### config.mk
export PLATFORM = asap7
export DESIGN_NAME = mdio_peripheral
export DESIGN_NICKNAME = d
export VERILOG_FILES = /design/src/rtl/mdio_peripheral.sv
export SDC_FILE = /design/constraint.sdc
export NUM_CORES = 1
export LEC_CHECK = 0
export ABC_AREA = 1
export BUFFER_PORTS_ARGS = -buffer_cell BUFx2_ASAP7_75t_R
export CELL_PAD_IN_SITES_DETAIL_PLACEMENT = 1
export CELL_PAD_IN_SITES_GLOBAL_PLACEMENT = 1
export CORE_MARGIN = 1.2
export CORE_UTILIZATION = 52
export CORNER = TC
export DETAILED_ROUTE_END_ITERATION = 7
export GPL_ROUTABILITY_DRIVEN = 0
export GPL_TIMING_DRIVEN = 0
export HOLD_SLACK_MARGIN = 5.0
export PLACE_DENSITY_LB_ADDON = 0.1
export SYNTH_ARGS = -nofsm -noshare
export SYNTH_HDL_FRONTEND = slang
export SYNTH_SLANG_ARGS = --single-unit
### constraint.sdc
# times in ps, capacitances in fF
create_clock -name CLK -period 690 [get_ports CLK]
set_input_delay 69 -clock CLK [delete_from_list [all_inputs] [get_ports CLK]]
set_output_delay 69 -clock CLK [all_outputs]
set_load 5 [all_outputs]
### src/rtl/mdio_peripheral.sv
// MDIO management slave: decodes 32-bit controller frames and performs one register-file access per frame.
// Optional PHY address filter is compiled in with `define MDIO_PHY_FILTER_EN.
module mdio_peripheral #(
    parameter logic [4:0] PHY_ADDR = 5'b00001
) (
    input  logic        CLK,
    input  logic        RESET,
    input  logic        MDIO_OUT,
    input  logic        MDIO_OE,
    output logic        MDIO_IN,
    output logic        MDIO_IN_OE,
    output logic [4:0]  ADDR,
    output logic [15:0] WR_DATA,
    output logic        MEM_WR,
    output logic        MEM_RD,
    input  logic [15:0] RD_DATA,
    output logic        FRAME_ERR
);

    localparam logic [2:0] S_IDLE   = 3'd0;
    localparam logic [2:0] S_HEADER = 3'd1;
    localparam logic [2:0] S_TA     = 3'd2;
    localparam logic [2:0] S_WDATA  = 3'd3;
    localparam logic [2:0] S_RDATA  = 3'd4;
    localparam logic [2:0] S_DRAIN  = 3'd5;

`ifdef MDIO_PHY_FILTER_EN
    localparam bit FILTER_EN = 1'b1;
`else
    localparam bit FILTER_EN = 1'b0;
`endif

    logic [2:0]  state;
    logic [4:0]  cnt;
    logic [12:0] hdr;
    logic [13:0] hdr_next;
    logic [14:0] wsh;
    logic [15:0] tx;
    logic        hdr_bad;
    logic        phy_ok;
    logic        is_read;

    // hdr_next is the complete ST/OP/PHYAD/REGAD header at edge 13
    assign hdr_next = {hdr, MDIO_OUT};
    assign hdr_bad  = (hdr_next[13:12] != 2'b01) || (hdr_next[11:10] == 2'b00) ||
                      (hdr_next[11:10] == 2'b11);
    assign phy_ok   = !FILTER_EN || (hdr_next[9:5] == PHY_ADDR);
    assign is_read  = (hdr[11:10] == 2'b10);

    always_ff @(posedge CLK or negedge RESET) begin
        if (!RESET) begin
            state      <= S_IDLE;
            cnt        <= '0;
            hdr        <= '0;
            wsh        <= '0;
            tx         <= '0;
            MDIO_IN    <= 1'b0;
            MDIO_IN_OE <= 1'b0;
            ADDR       <= '0;
            WR_DATA    <= '0;
            MEM_WR     <= 1'b0;
            MEM_RD     <= 1'b0;
            FRAME_ERR  <= 1'b0;
        end else begin
            MEM_WR    <= 1'b0;
            MEM_RD    <= 1'b0;
            FRAME_ERR <= 1'b0;
            case (state)
                S_IDLE: begin
                    if (MDIO_OE) begin
                        hdr   <= {12'b0, MDIO_OUT};
                        cnt   <= 5'd1;
                        state <= S_HEADER;
                    end
                end
                S_HEADER: begin
                    hdr <= hdr_next[12:0];
                    cnt <= cnt + 5'd1;
                    if (cnt == 5'd13) begin
                        if (hdr_bad) begin
                            FRAME_ERR <= 1'b1;
                            state     <= S_DRAIN;
                        end else if (!phy_ok) begin
                            state <= S_DRAIN;
                        end else begin
                            state <= S_TA;
                            if (hdr_next[11:10] == 2'b10) begin
                                MEM_RD <= 1'b1;
                                ADDR   <= hdr_next[4:0];
                            end
                        end
                    end
                end
                S_TA: begin
                    cnt <= cnt + 5'd1;
                    // edge 14 latches memory data, edge 15 presents its MSB
                    if (is_read) begin
                        if (cnt == 5'd14) begin
                            tx <= RD_DATA;
                        end else begin
                            MDIO_IN    <= tx[15];
                            MDIO_IN_OE <= 1'b1;
                            tx         <= {tx[14:0], 1'b0};
                        end
                    end
                    if (cnt == 5'd15)
                        state <= is_read ? S_RDATA : S_WDATA;
                end
                S_WDATA: begin
                    if (cnt == 5'd31) begin
                        WR_DATA <= {wsh, MDIO_OUT};
                        ADDR    <= hdr[4:0];
                        MEM_WR  <= 1'b1;
                        cnt     <= '0;
                        state   <= S_IDLE;
                    end else begin
                        wsh <= {wsh[13:0], MDIO_OUT};
                        cnt <= cnt + 5'd1;
                    end
                end
                S_RDATA: begin
                    if (cnt == 5'd31) begin
                        MDIO_IN    <= 1'b0;
                        MDIO_IN_OE <= 1'b0;
                        cnt        <= '0;
                        state      <= S_IDLE;
                    end else begin
                        MDIO_IN <= tx[15];
                        tx      <= {tx[14:0], 1'b0};
                        cnt     <= cnt + 5'd1;
                    end
                end
                S_DRAIN: begin
                    if (cnt == 5'd31) begin
                        cnt   <= '0;
                        state <= S_IDLE;
                    end else begin
                        cnt <= cnt + 5'd1;
                    end
                end
                default: begin
                    cnt   <= '0;
                    state <= S_IDLE;
                end
            endcase
        end
    end

endmodule

==> flow_metrics.py, run 1 <==
metrics = {
    "run_status": {
        "outcome": "finished clean",
    },
    "floorplanning": {
        "floorplan.io_pins": 46,
        "core_ar_um2": 119.6,
        "placement_rows": 40,
        "floorplan.die_area_um2": 182.8,
        "fp.dieW_um": 13.52,
        "die_extent_in_y_um": 13.52,
        "start_util": 0.5379,
    },
    "sta": {
        "final_slew_violations": 0,
        "tightestPinTransition_ps": 103.8,
        "period_needed_ps": 315.9,
        "tns_ps": 0,
        "period_share": 0.4578,
        "clock.fmax_ghz": 3.165,
        "max_slew_margin": 0.6756,
        "hold_ws_ps": 12.45,
        "grt_setup_unrepaired": "false",
        "hold_viol_final": 0,
        "setup_violations": 0,
        "finClkSkew_ps": 3.650,
    },
    "synth": {
        "synth.top_cells.by_area": "DFFASRHQNx1_ASAP7_75t_R 46%, NAND2x1_ASAP7_75t_R 7.3%, AOI21x1_ASAP7_75t_R 7.1%",
        "synthesis.area_um2": 64.31,
        "ys_warn_count": 1,
        "synthesis.instances": 446,
        "postSynthAreaPerCell_um2": 0.1442,
        "synth_commonest_cells": "78 x DFFASRHQNx1_ASAP7_75t_R, 72 x INVx1_ASAP7_75t_R, 54 x NAND2x1_ASAP7_75t_R",
        "synth-seq-cells": 78,
        "synth.largest_area_cell": "DFFASRHQNx1_ASAP7_75t_R",
        "library_cell_with_the_highest_instance_count_after_synthesis": "DFFASRHQNx1_ASAP7_75t_R",
        "yosysSeqAreaShare": 0.4598,
        "synth_top_flop_cell": "DFFASRHQNx1_ASAP7_75t_R",
        "synthArstFlopShare": 1.000,
        "synth.lib_cells_used.distinct": 31,
        "top_cell_type_s_share_of_synthesized_area": 0.4598,
    },
    "drt": {
        "m2Wirelength_um": 448,
        "dr.first_iter.drc_count": 112,
        "drt_first_pass_iters": 4,
        "vias": 4200,
        "drc_errors": 0,
        "routed_via_density": 6.297,
        "ant_nets": 0,
        "wire_per_inst_um": 1.777,
        "wl_um": 1185,
        "top_signal_layer_used": "M5",
        "detailroute.wirelength.m4_um": 88,
        "m3_wirelength_um": 621,
    },
    "worst_setup_path": {
        "start_kind": "register",
        "crit_path_end_kind": "register",
        "crit_path_max_fanout": 10,
        "worst_ep_required_time_ps": 737,
        "startpoint": "state[0]$_DFFE_PN0P_",
        "critPathArrivalTime_ps": 363,
        "crit_type": "reg -> reg",
        "rr_startpoint": "state[0]$_DFFE_PN0P_",
    },
    "clocking": {
        "ctsLongestPathBuffers": 2,
        "cts-resized-gates": 0,
        "numCtsBuffers": 9,
        "clk_transition_reported_paths_ps": 26,
        "numClockSinks": 78,
        "cts-hold-fix-buffers": 0,
        "clock-root-buffer": "BUFx4_ASAP7_75t_R",
        "cts_htree_levels": 3,
        "tritoncts": "done",
        "post_cts.repair.setup_buffers": 0,
        "worst_skew_pair.late_latency_ps": 64,
    },
    "global_route": {
        "grt_overflow": 0,
        "largest_net_degree_at_the_start_of_global_routing": 24,
        "first_pass_grt_wire_length_um": 2030,
        "gr-usage-all-layers": 0.08560,
        "grt_pass1_vias": 4242,
    },
    "placement": {
        "numPortBuffers": 45,
        "dpl.hpwl_um": 928.9,
    },
    "power_and_ir_drop": {
        "vdd.ir_drop.worst_v": 0.002407,
        "power_density_nw_per_um2": 5343,
        "leakage_power_total_nw": 55.25,
    },
    "flow_run": {
        "drv.max_cap_violation_count": 0,
    },
    "cells_and_area": {
        "final_nets": 602,
        "layout-drive-gt1-share": 0.1993,
        "flow.area_growth_from_synthesis_pct": 18.23,
        "num_antenna_cells": 0,
    },
    "min_path": {
        "hold_path_class": "in -> async",
    },
}
per-layer routing:
| metal | global-route usage | vias up |
|---|---|---|
| M1 | - | 1623 |
| M2 | 0.1904 | 2361 |
| M3 | 0.1812 | 188 |
| M4 | 0.02297 | 28 |
| M5 | 0.02251 | 0 |
| M6 | 0 | 0 |
| M7 | 0 | - |
cells by family after synthesis:
logic type | count (synthesis) | synth area share
flops | 78 | 0.4598
xor+xnor | 3 | 0.007481
simple gates | 128 | 0.1925
other cells | 1 | 0.0006801
compound gates | 137 | 0.2487
buf+inv | 99 | 0.09091
final cells by class:
| class | count | area, um2 |
|---|---|---|
| Fill cell | 923 | 43.52 |
| Clock inverter | 3 | 0.3062 |
| Tie cell | 78 | 3.412 |
| Sequential cell | 78 | 29.57 |
| Buffer | 22 | 2.289 |
| Clock buffer | 13 | 1.618 |
| Multi-Input combinational cell | 268 | 28.85 |
| Tap cell | 80 | 2.333 |
| Inverter | 77 | 3.558 |
| Timing Repair Buffer | 48 | 4.097 |
critical path: stages (launching register included):
cell                     delay (ps)
DFFASRHQNx1_ASAP7_75t_R          87
INVx4_ASAP7_75t_R                25
NAND2x1_ASAP7_75t_R              36
NOR2x2_ASAP7_75t_R               32
OAI21x1_ASAP7_75t_R              21
BUFx4f_ASAP7_75t_R               34
BUFx3_ASAP7_75t_R                32
OA21x2_ASAP7_75t_R               26
power breakdown:
| part | internal [W] | leakage [nW] | switching, W |
|---|---|---|---|
| registers | 0.000126 | 12.2 | 0.0000182 |
| clock network | 0.0000453 | 2.41 | 0.0000482 |
| logic | 0.0000567 | 40.6 | 0.000112 |
cell usage in the layout (no fill, tap or decap), types with 3 or more instances in the layout:
cell type,n
AND3x1_ASAP7_75t_R,3
BUFx2_ASAP7_75t_R,54
OAI21x1_ASAP7_75t_R,32
NOR2x2_ASAP7_75t_R,11
BUFx4_ASAP7_75t_R,9
AO32x1_ASAP7_75t_R,12
DFFASRHQNx1_ASAP7_75t_R,78
AOI21x1_ASAP7_75t_R,39
NAND2x1_ASAP7_75t_R,54
OA21x2_ASAP7_75t_R,7
NAND2x2_ASAP7_75t_R,3
TIEHIx1_ASAP7_75t_R,78
BUFx3_ASAP7_75t_R,8
BUFx12f_ASAP7_75t_R,3
AO21x1_ASAP7_75t_R,29
AOI211x1_ASAP7_75t_R,15
INVx4_ASAP7_75t_R,3
NAND3x1_ASAP7_75t_R,3
BUFx8_ASAP7_75t_R,4
NOR2x1_ASAP7_75t_R,50
INVx1_ASAP7_75t_R,72
registers in the layout (all words and copies together) (netlist names):
name	count
WR_DATA	16
tx	16
wsh	15
hdr	13
ADDR	5
cnt	5
state	3
FRAME_ERR	1
MDIO_IN	1
MDIO_IN_OE	1
MEM_RD	1
MEM_WR	1
path summary, 6_finish.rpt:
path                       cells after the start                endpoint  slack, ps
hold / removal                                 1  WR_DATA[3]$_DFFE_PN0P_         12
setup / recovery                               7     wsh[11]$_DFFE_PN0P_        374
setup reg to reg                               7     wsh[11]$_DFFE_PN0P_        374
min in group CLK                               3      tx[12]$_DFFE_PN0P_         25
hold reg to reg                                1  MDIO_IN_OE$_DFFE_PN0P_         59
max in group asynchronous                      3       tx[4]$_DFFE_PN0P_        572
through the flow:
stage / instances / area [um2] / total power [W] / setup slack [ps] / util
floorplan: 523 / 67.68 / 0.0002923 / 404.2 / -
global placement: 648 / 73.29 / 0.0003119 / 381.6 / 0.6130
detailed placement: 651 / 74.11 / 0.0003167 / 377.0 / 0.6199
CTS: 667 / 76.03 / 0.0004091 / 375.3 / 0.6360
global route: 667 / 76.03 / 0.0004230 / 364.0 / 0.6360
finish: 667 / 76.03 / 0.0004063 / 374.1 / 0.6360
Power figures use the tool's default switching activity.
==> run 2, diff against run 1 <==
--- a/config.mk
+++ b/config.mk
@@ -5,12 +5,12 @@
 export SDC_FILE = /design/constraint.sdc
 export NUM_CORES = 1
 export LEC_CHECK = 0
-export ABC_AREA = 1
+export ABC_AREA = 0
 export BUFFER_PORTS_ARGS = -buffer_cell BUFx2_ASAP7_75t_R
 export CELL_PAD_IN_SITES_DETAIL_PLACEMENT = 1
 export CELL_PAD_IN_SITES_GLOBAL_PLACEMENT = 1
 export CORE_MARGIN = 1.2
-export CORE_UTILIZATION = 52
+export CORE_UTILIZATION = 48
 export CORNER = TC
 export DETAILED_ROUTE_END_ITERATION = 7
 export GPL_ROUTABILITY_DRIVEN = 0
==> constraint.sdc (replaced) <==
# times in ps, capacitances in fF
create_clock -name CLK -period 320 [get_ports CLK]
set_input_delay 32 -clock CLK [delete_from_list [all_inputs] [get_ports CLK]]
set_output_delay 32 -clock CLK [all_outputs]
set_load 5 [all_outputs]
==> run 2 against run 1 <==
Utilization down 3.5 points. First-iteration DRC count shrank 21%. Die area shrank 6.1%. Sequential share of layout area grew 5.1 points. Largest cell class unchanged. Via count shrank 11%. Critical path depth did not move. Clock power rose by 140%. Register-to-register slack lost 360 ps. Design area shrank 12%. Power rose to 2.5 times the previous value. Clock skew is 1.0 ps higher.
==> flow_metrics.py, run 2 <==
metrics = {
    "clocking": {
        "cts_htree_levels": 3,
        "numClockSinks": 78,
        "tritoncts": "done",
        "numCtsBuffers": 9,
        "clock-root-buffer": "BUFx4_ASAP7_75t_R",
        "worst_skew_pair.late_latency_ps": 63,
        "clk_transition_reported_paths_ps": 23,
        "ctsLongestPathBuffers": 2,
    },
    "worst_setup_path": {
        "start_kind": "register",
        "r2r_cells": 7,
        "crit_type": "reg -> reg",
        "worst_ep_required_time_ps": 365,
        "startpoint": "cnt[3]$_DFFE_PN0P_",
        "rr_startpoint": "cnt[3]$_DFFE_PN0P_",
        "crit_path_end_kind": "register",
        "crit_path_max_fanout": 10,
        "worst-r2r-setup-slack_ps": 14,
        "critPathArrivalTime_ps": 351,
        "crit-reg2reg-capture": "WR_DATA[5]$_DFFE_PN0P_",
    },
    "min_path": {
        "hold_depth": 4,
        "hold_path_end": "tx[8]$_DFFE_PN0P_",
        "hold_path_class": "in -> reg",
        "hold_path.startpoint": "RD_DATA[8]",
    },
    "floorplanning": {
        "start_util": 0.4910,
        "die_extent_in_y_um": 13.10,
        "core_ar_um2": 112.0,
        "fp.dieW_um": 13.10,
        "placement_rows": 39,
        "floorplan.io_pins": 46,
        "floorplan.die_area_um2": 171.7,
    },
    "synth": {
        "synth-seq-cells": 78,
        "yosysSeqAreaShare": 0.5376,
        "synth_top_flop_cell": "DFFASRHQNx1_ASAP7_75t_R",
        "top_cell_type_s_share_of_synthesized_area": 0.5376,
        "synth.top_cells.by_area": "DFFASRHQNx1_ASAP7_75t_R 54%, NAND2x1_ASAP7_75t_R 7.0%, AOI21x1_ASAP7_75t_R 6.8%",
        "postSynthAreaPerCell_um2": 0.1571,
        "synth_commonest_cells": "78 x DFFASRHQNx1_ASAP7_75t_R, 44 x NAND2x1_ASAP7_75t_R, 38 x INVx1_ASAP7_75t_R",
        "ys_warn_count": 1,
        "synthArstFlopShare": 1.000,
        "synth.largest_area_cell": "DFFASRHQNx1_ASAP7_75t_R",
        "library_cell_with_the_highest_instance_count_after_synthesis": "DFFASRHQNx1_ASAP7_75t_R",
        "synthesis.area_um2": 55.00,
        "synthesis.instances": 350,
        "synth.lib_cells_used.distinct": 31,
    },
    "sta": {
        "max_slew_margin": 0.7326,
        "tns_ps": 0,
        "period_share": 0.9565,
        "final_slew_violations": 0,
        "hold_viol_final": 0,
        "grt_setup_unrepaired": "false",
        "finClkSkew_ps": 4.683,
        "period_needed_ps": 306.1,
        "setup_violations": 0,
        "clock.fmax_ghz": 3.267,
        "tightestPinTransition_ps": 85.56,
    },
    "drt": {
        "ant_nets": 0,
        "wire_per_inst_um": 1.821,
        "drc_errors": 0,
        "wl_um": 1047,
        "drt_first_pass_iters": 2,
        "dr.first_iter.drc_count": 88,
        "vias": 3741,
        "routed_via_density": 6.506,
    },
    "global_route": {
        "grt_pass1_vias": 3659,
        "largest_net_degree_at_the_start_of_global_routing": 31,
        "grt_overflow": 0,
        "first_pass_grt_wire_length_um": 1722,
        "gr-usage-all-layers": 0.07793,
    },
    "cells_and_area": {
        "fill_cells": 816,
        "layout-drive-gt1-share": 0.2978,
        "flow.area_growth_from_synthesis_pct": 22.35,
        "final_nets": 512,
        "layout.cell_area.non_filler_um2": 67.29,
        "final_core_util": 0.6007,
        "mostFrequentLayoutCells": "78 x DFFASRHQNx1_ASAP7_75t_R, 78 x TIEHIx1_ASAP7_75t_R, 65 x BUFx2_ASAP7_75t_R",
        "registers_with_the_highest_flip_flop_counts": "WR_DATA: 16 flops, tx: 16 flops, wsh: 15 flops",
        "num_antenna_cells": 0,
    },
    "placement": {
        "dpl-instance-area_um2": 64.56,
        "numPortBuffers": 45,
        "dpl.hpwl_um": 765.2,
    },
    "run_status": {
        "outcome": "finished clean",
    },
    "power_and_ir_drop": {
        "power_density_nw_per_um2": 15310,
        "leakage_power_total_nw": 47.90,
        "vdd.ir_drop.worst_v": 0.004967,
    },
    "flow_run": {
        "drv.max_cap_violation_count": 0,
    },
}
-- run 2: power breakdown --
part / internal, W / switching [W]
combinational: 0.000159 / 0.000211
sequential: 0.000355 / 0.0000817
clock: 0.000129 / 0.0000954
total: 0.000643 / 0.000388
-- run 2: worst max-delay path by stage --
stage,endpoint,slack (ps)
floorplan,tx[10]$_DFFE_PN0P_,33
global placement,tx[10]$_DFFE_PN0P_,16
detailed placement,tx[13]$_DFFE_PN0P_,12
CTS,WR_DATA[5]$_DFFE_PN0P_,10
global route,WR_DATA[5]$_DFFE_PN0P_,5
finish,WR_DATA[5]$_DFFE_PN0P_,14
-- run 2: metrics by stage --
stage,power [W],hold WS (ps),instances,setup slack [ps]
2_1_floorplan,0.0007483,10.84,427,32.51
3_3_place_gp,0.0008004,56.36,550,15.89
3_5_place_dp,0.0008107,51.99,552,11.73
4_1_cts,0.001032,7.732,573,10.00
5_1_grt,0.001067,6.005,575,4.580
6_report,0.001030,9.188,575,13.91
-- run 2: area by class of cell --
cell class | count | area (um2) | share of cell area
Tie cell | 78 | 3.412 | 0.05070
Tap cell | 78 | 2.274 | 0.03380
Clock buffer | 16 | 2.187 | 0.03250
Sequential cell | 78 | 29.57 | 0.4394
Buffer | 19 | 1.516 | 0.02254
Timing Repair Buffer | 54 | 4.461 | 0.06631
Inverter | 39 | 1.720 | 0.02557
Multi-Input combinational cell | 213 | 22.15 | 0.3291
-- run 2: cells by family (layout without fill, tap and decap cells) --
logic type,count (synthesis),after routing,share of synthesized area
buffers and inverters,58,128,0.05885
AOI/OAI and AO/OA,111,111,0.2288
xor gates and xnor gates,3,3,0.008749
DFF,78,78,0.5376
and+or+nand+nor,99,99,0.1652
other,1,78,0.0007953
-- run 2: timing repair --
action	CTS	global route
resized for setup	0	0
setup buffers	0	2
endpoints found under the setup margin	0	3
hold buffers	5	0
endpoints found under the hold margin	23	0
-- run 2: metal layers --
| layer | part of all wire | wire (um) | vias to the layer above | GRT usage |
|---|---|---|---|---|
| M1 | - | - | 1398 | - |
| M2 | 0.37 | 387 | 2137 | 0.1719 |
| M3 | 0.53 | 557 | 167 | 0.1653 |
| M4 | 0.063 | 66 | 39 | 0.01605 |
| M5 | 0.033 | 35 | 0 | 0.02772 |
| M6 | 0 | 0 | 0 | 0 |
| M7 | 0 | 0 | - | 0 |
-- run 2: critical path: stages (launching register included) --
cell and delay [ps]:
DFFASRHQNx1_ASAP7_75t_R 80, OR5x1_ASAP7_75t_R 57, BUFx6f_ASAP7_75t_R 26, INVx2_ASAP7_75t_R 17
NAND2x1_ASAP7_75t_R 13, INVx1_ASAP7_75t_R 20, BUFx2_ASAP7_75t_R 43, OA21x2_ASAP7_75t_R 31
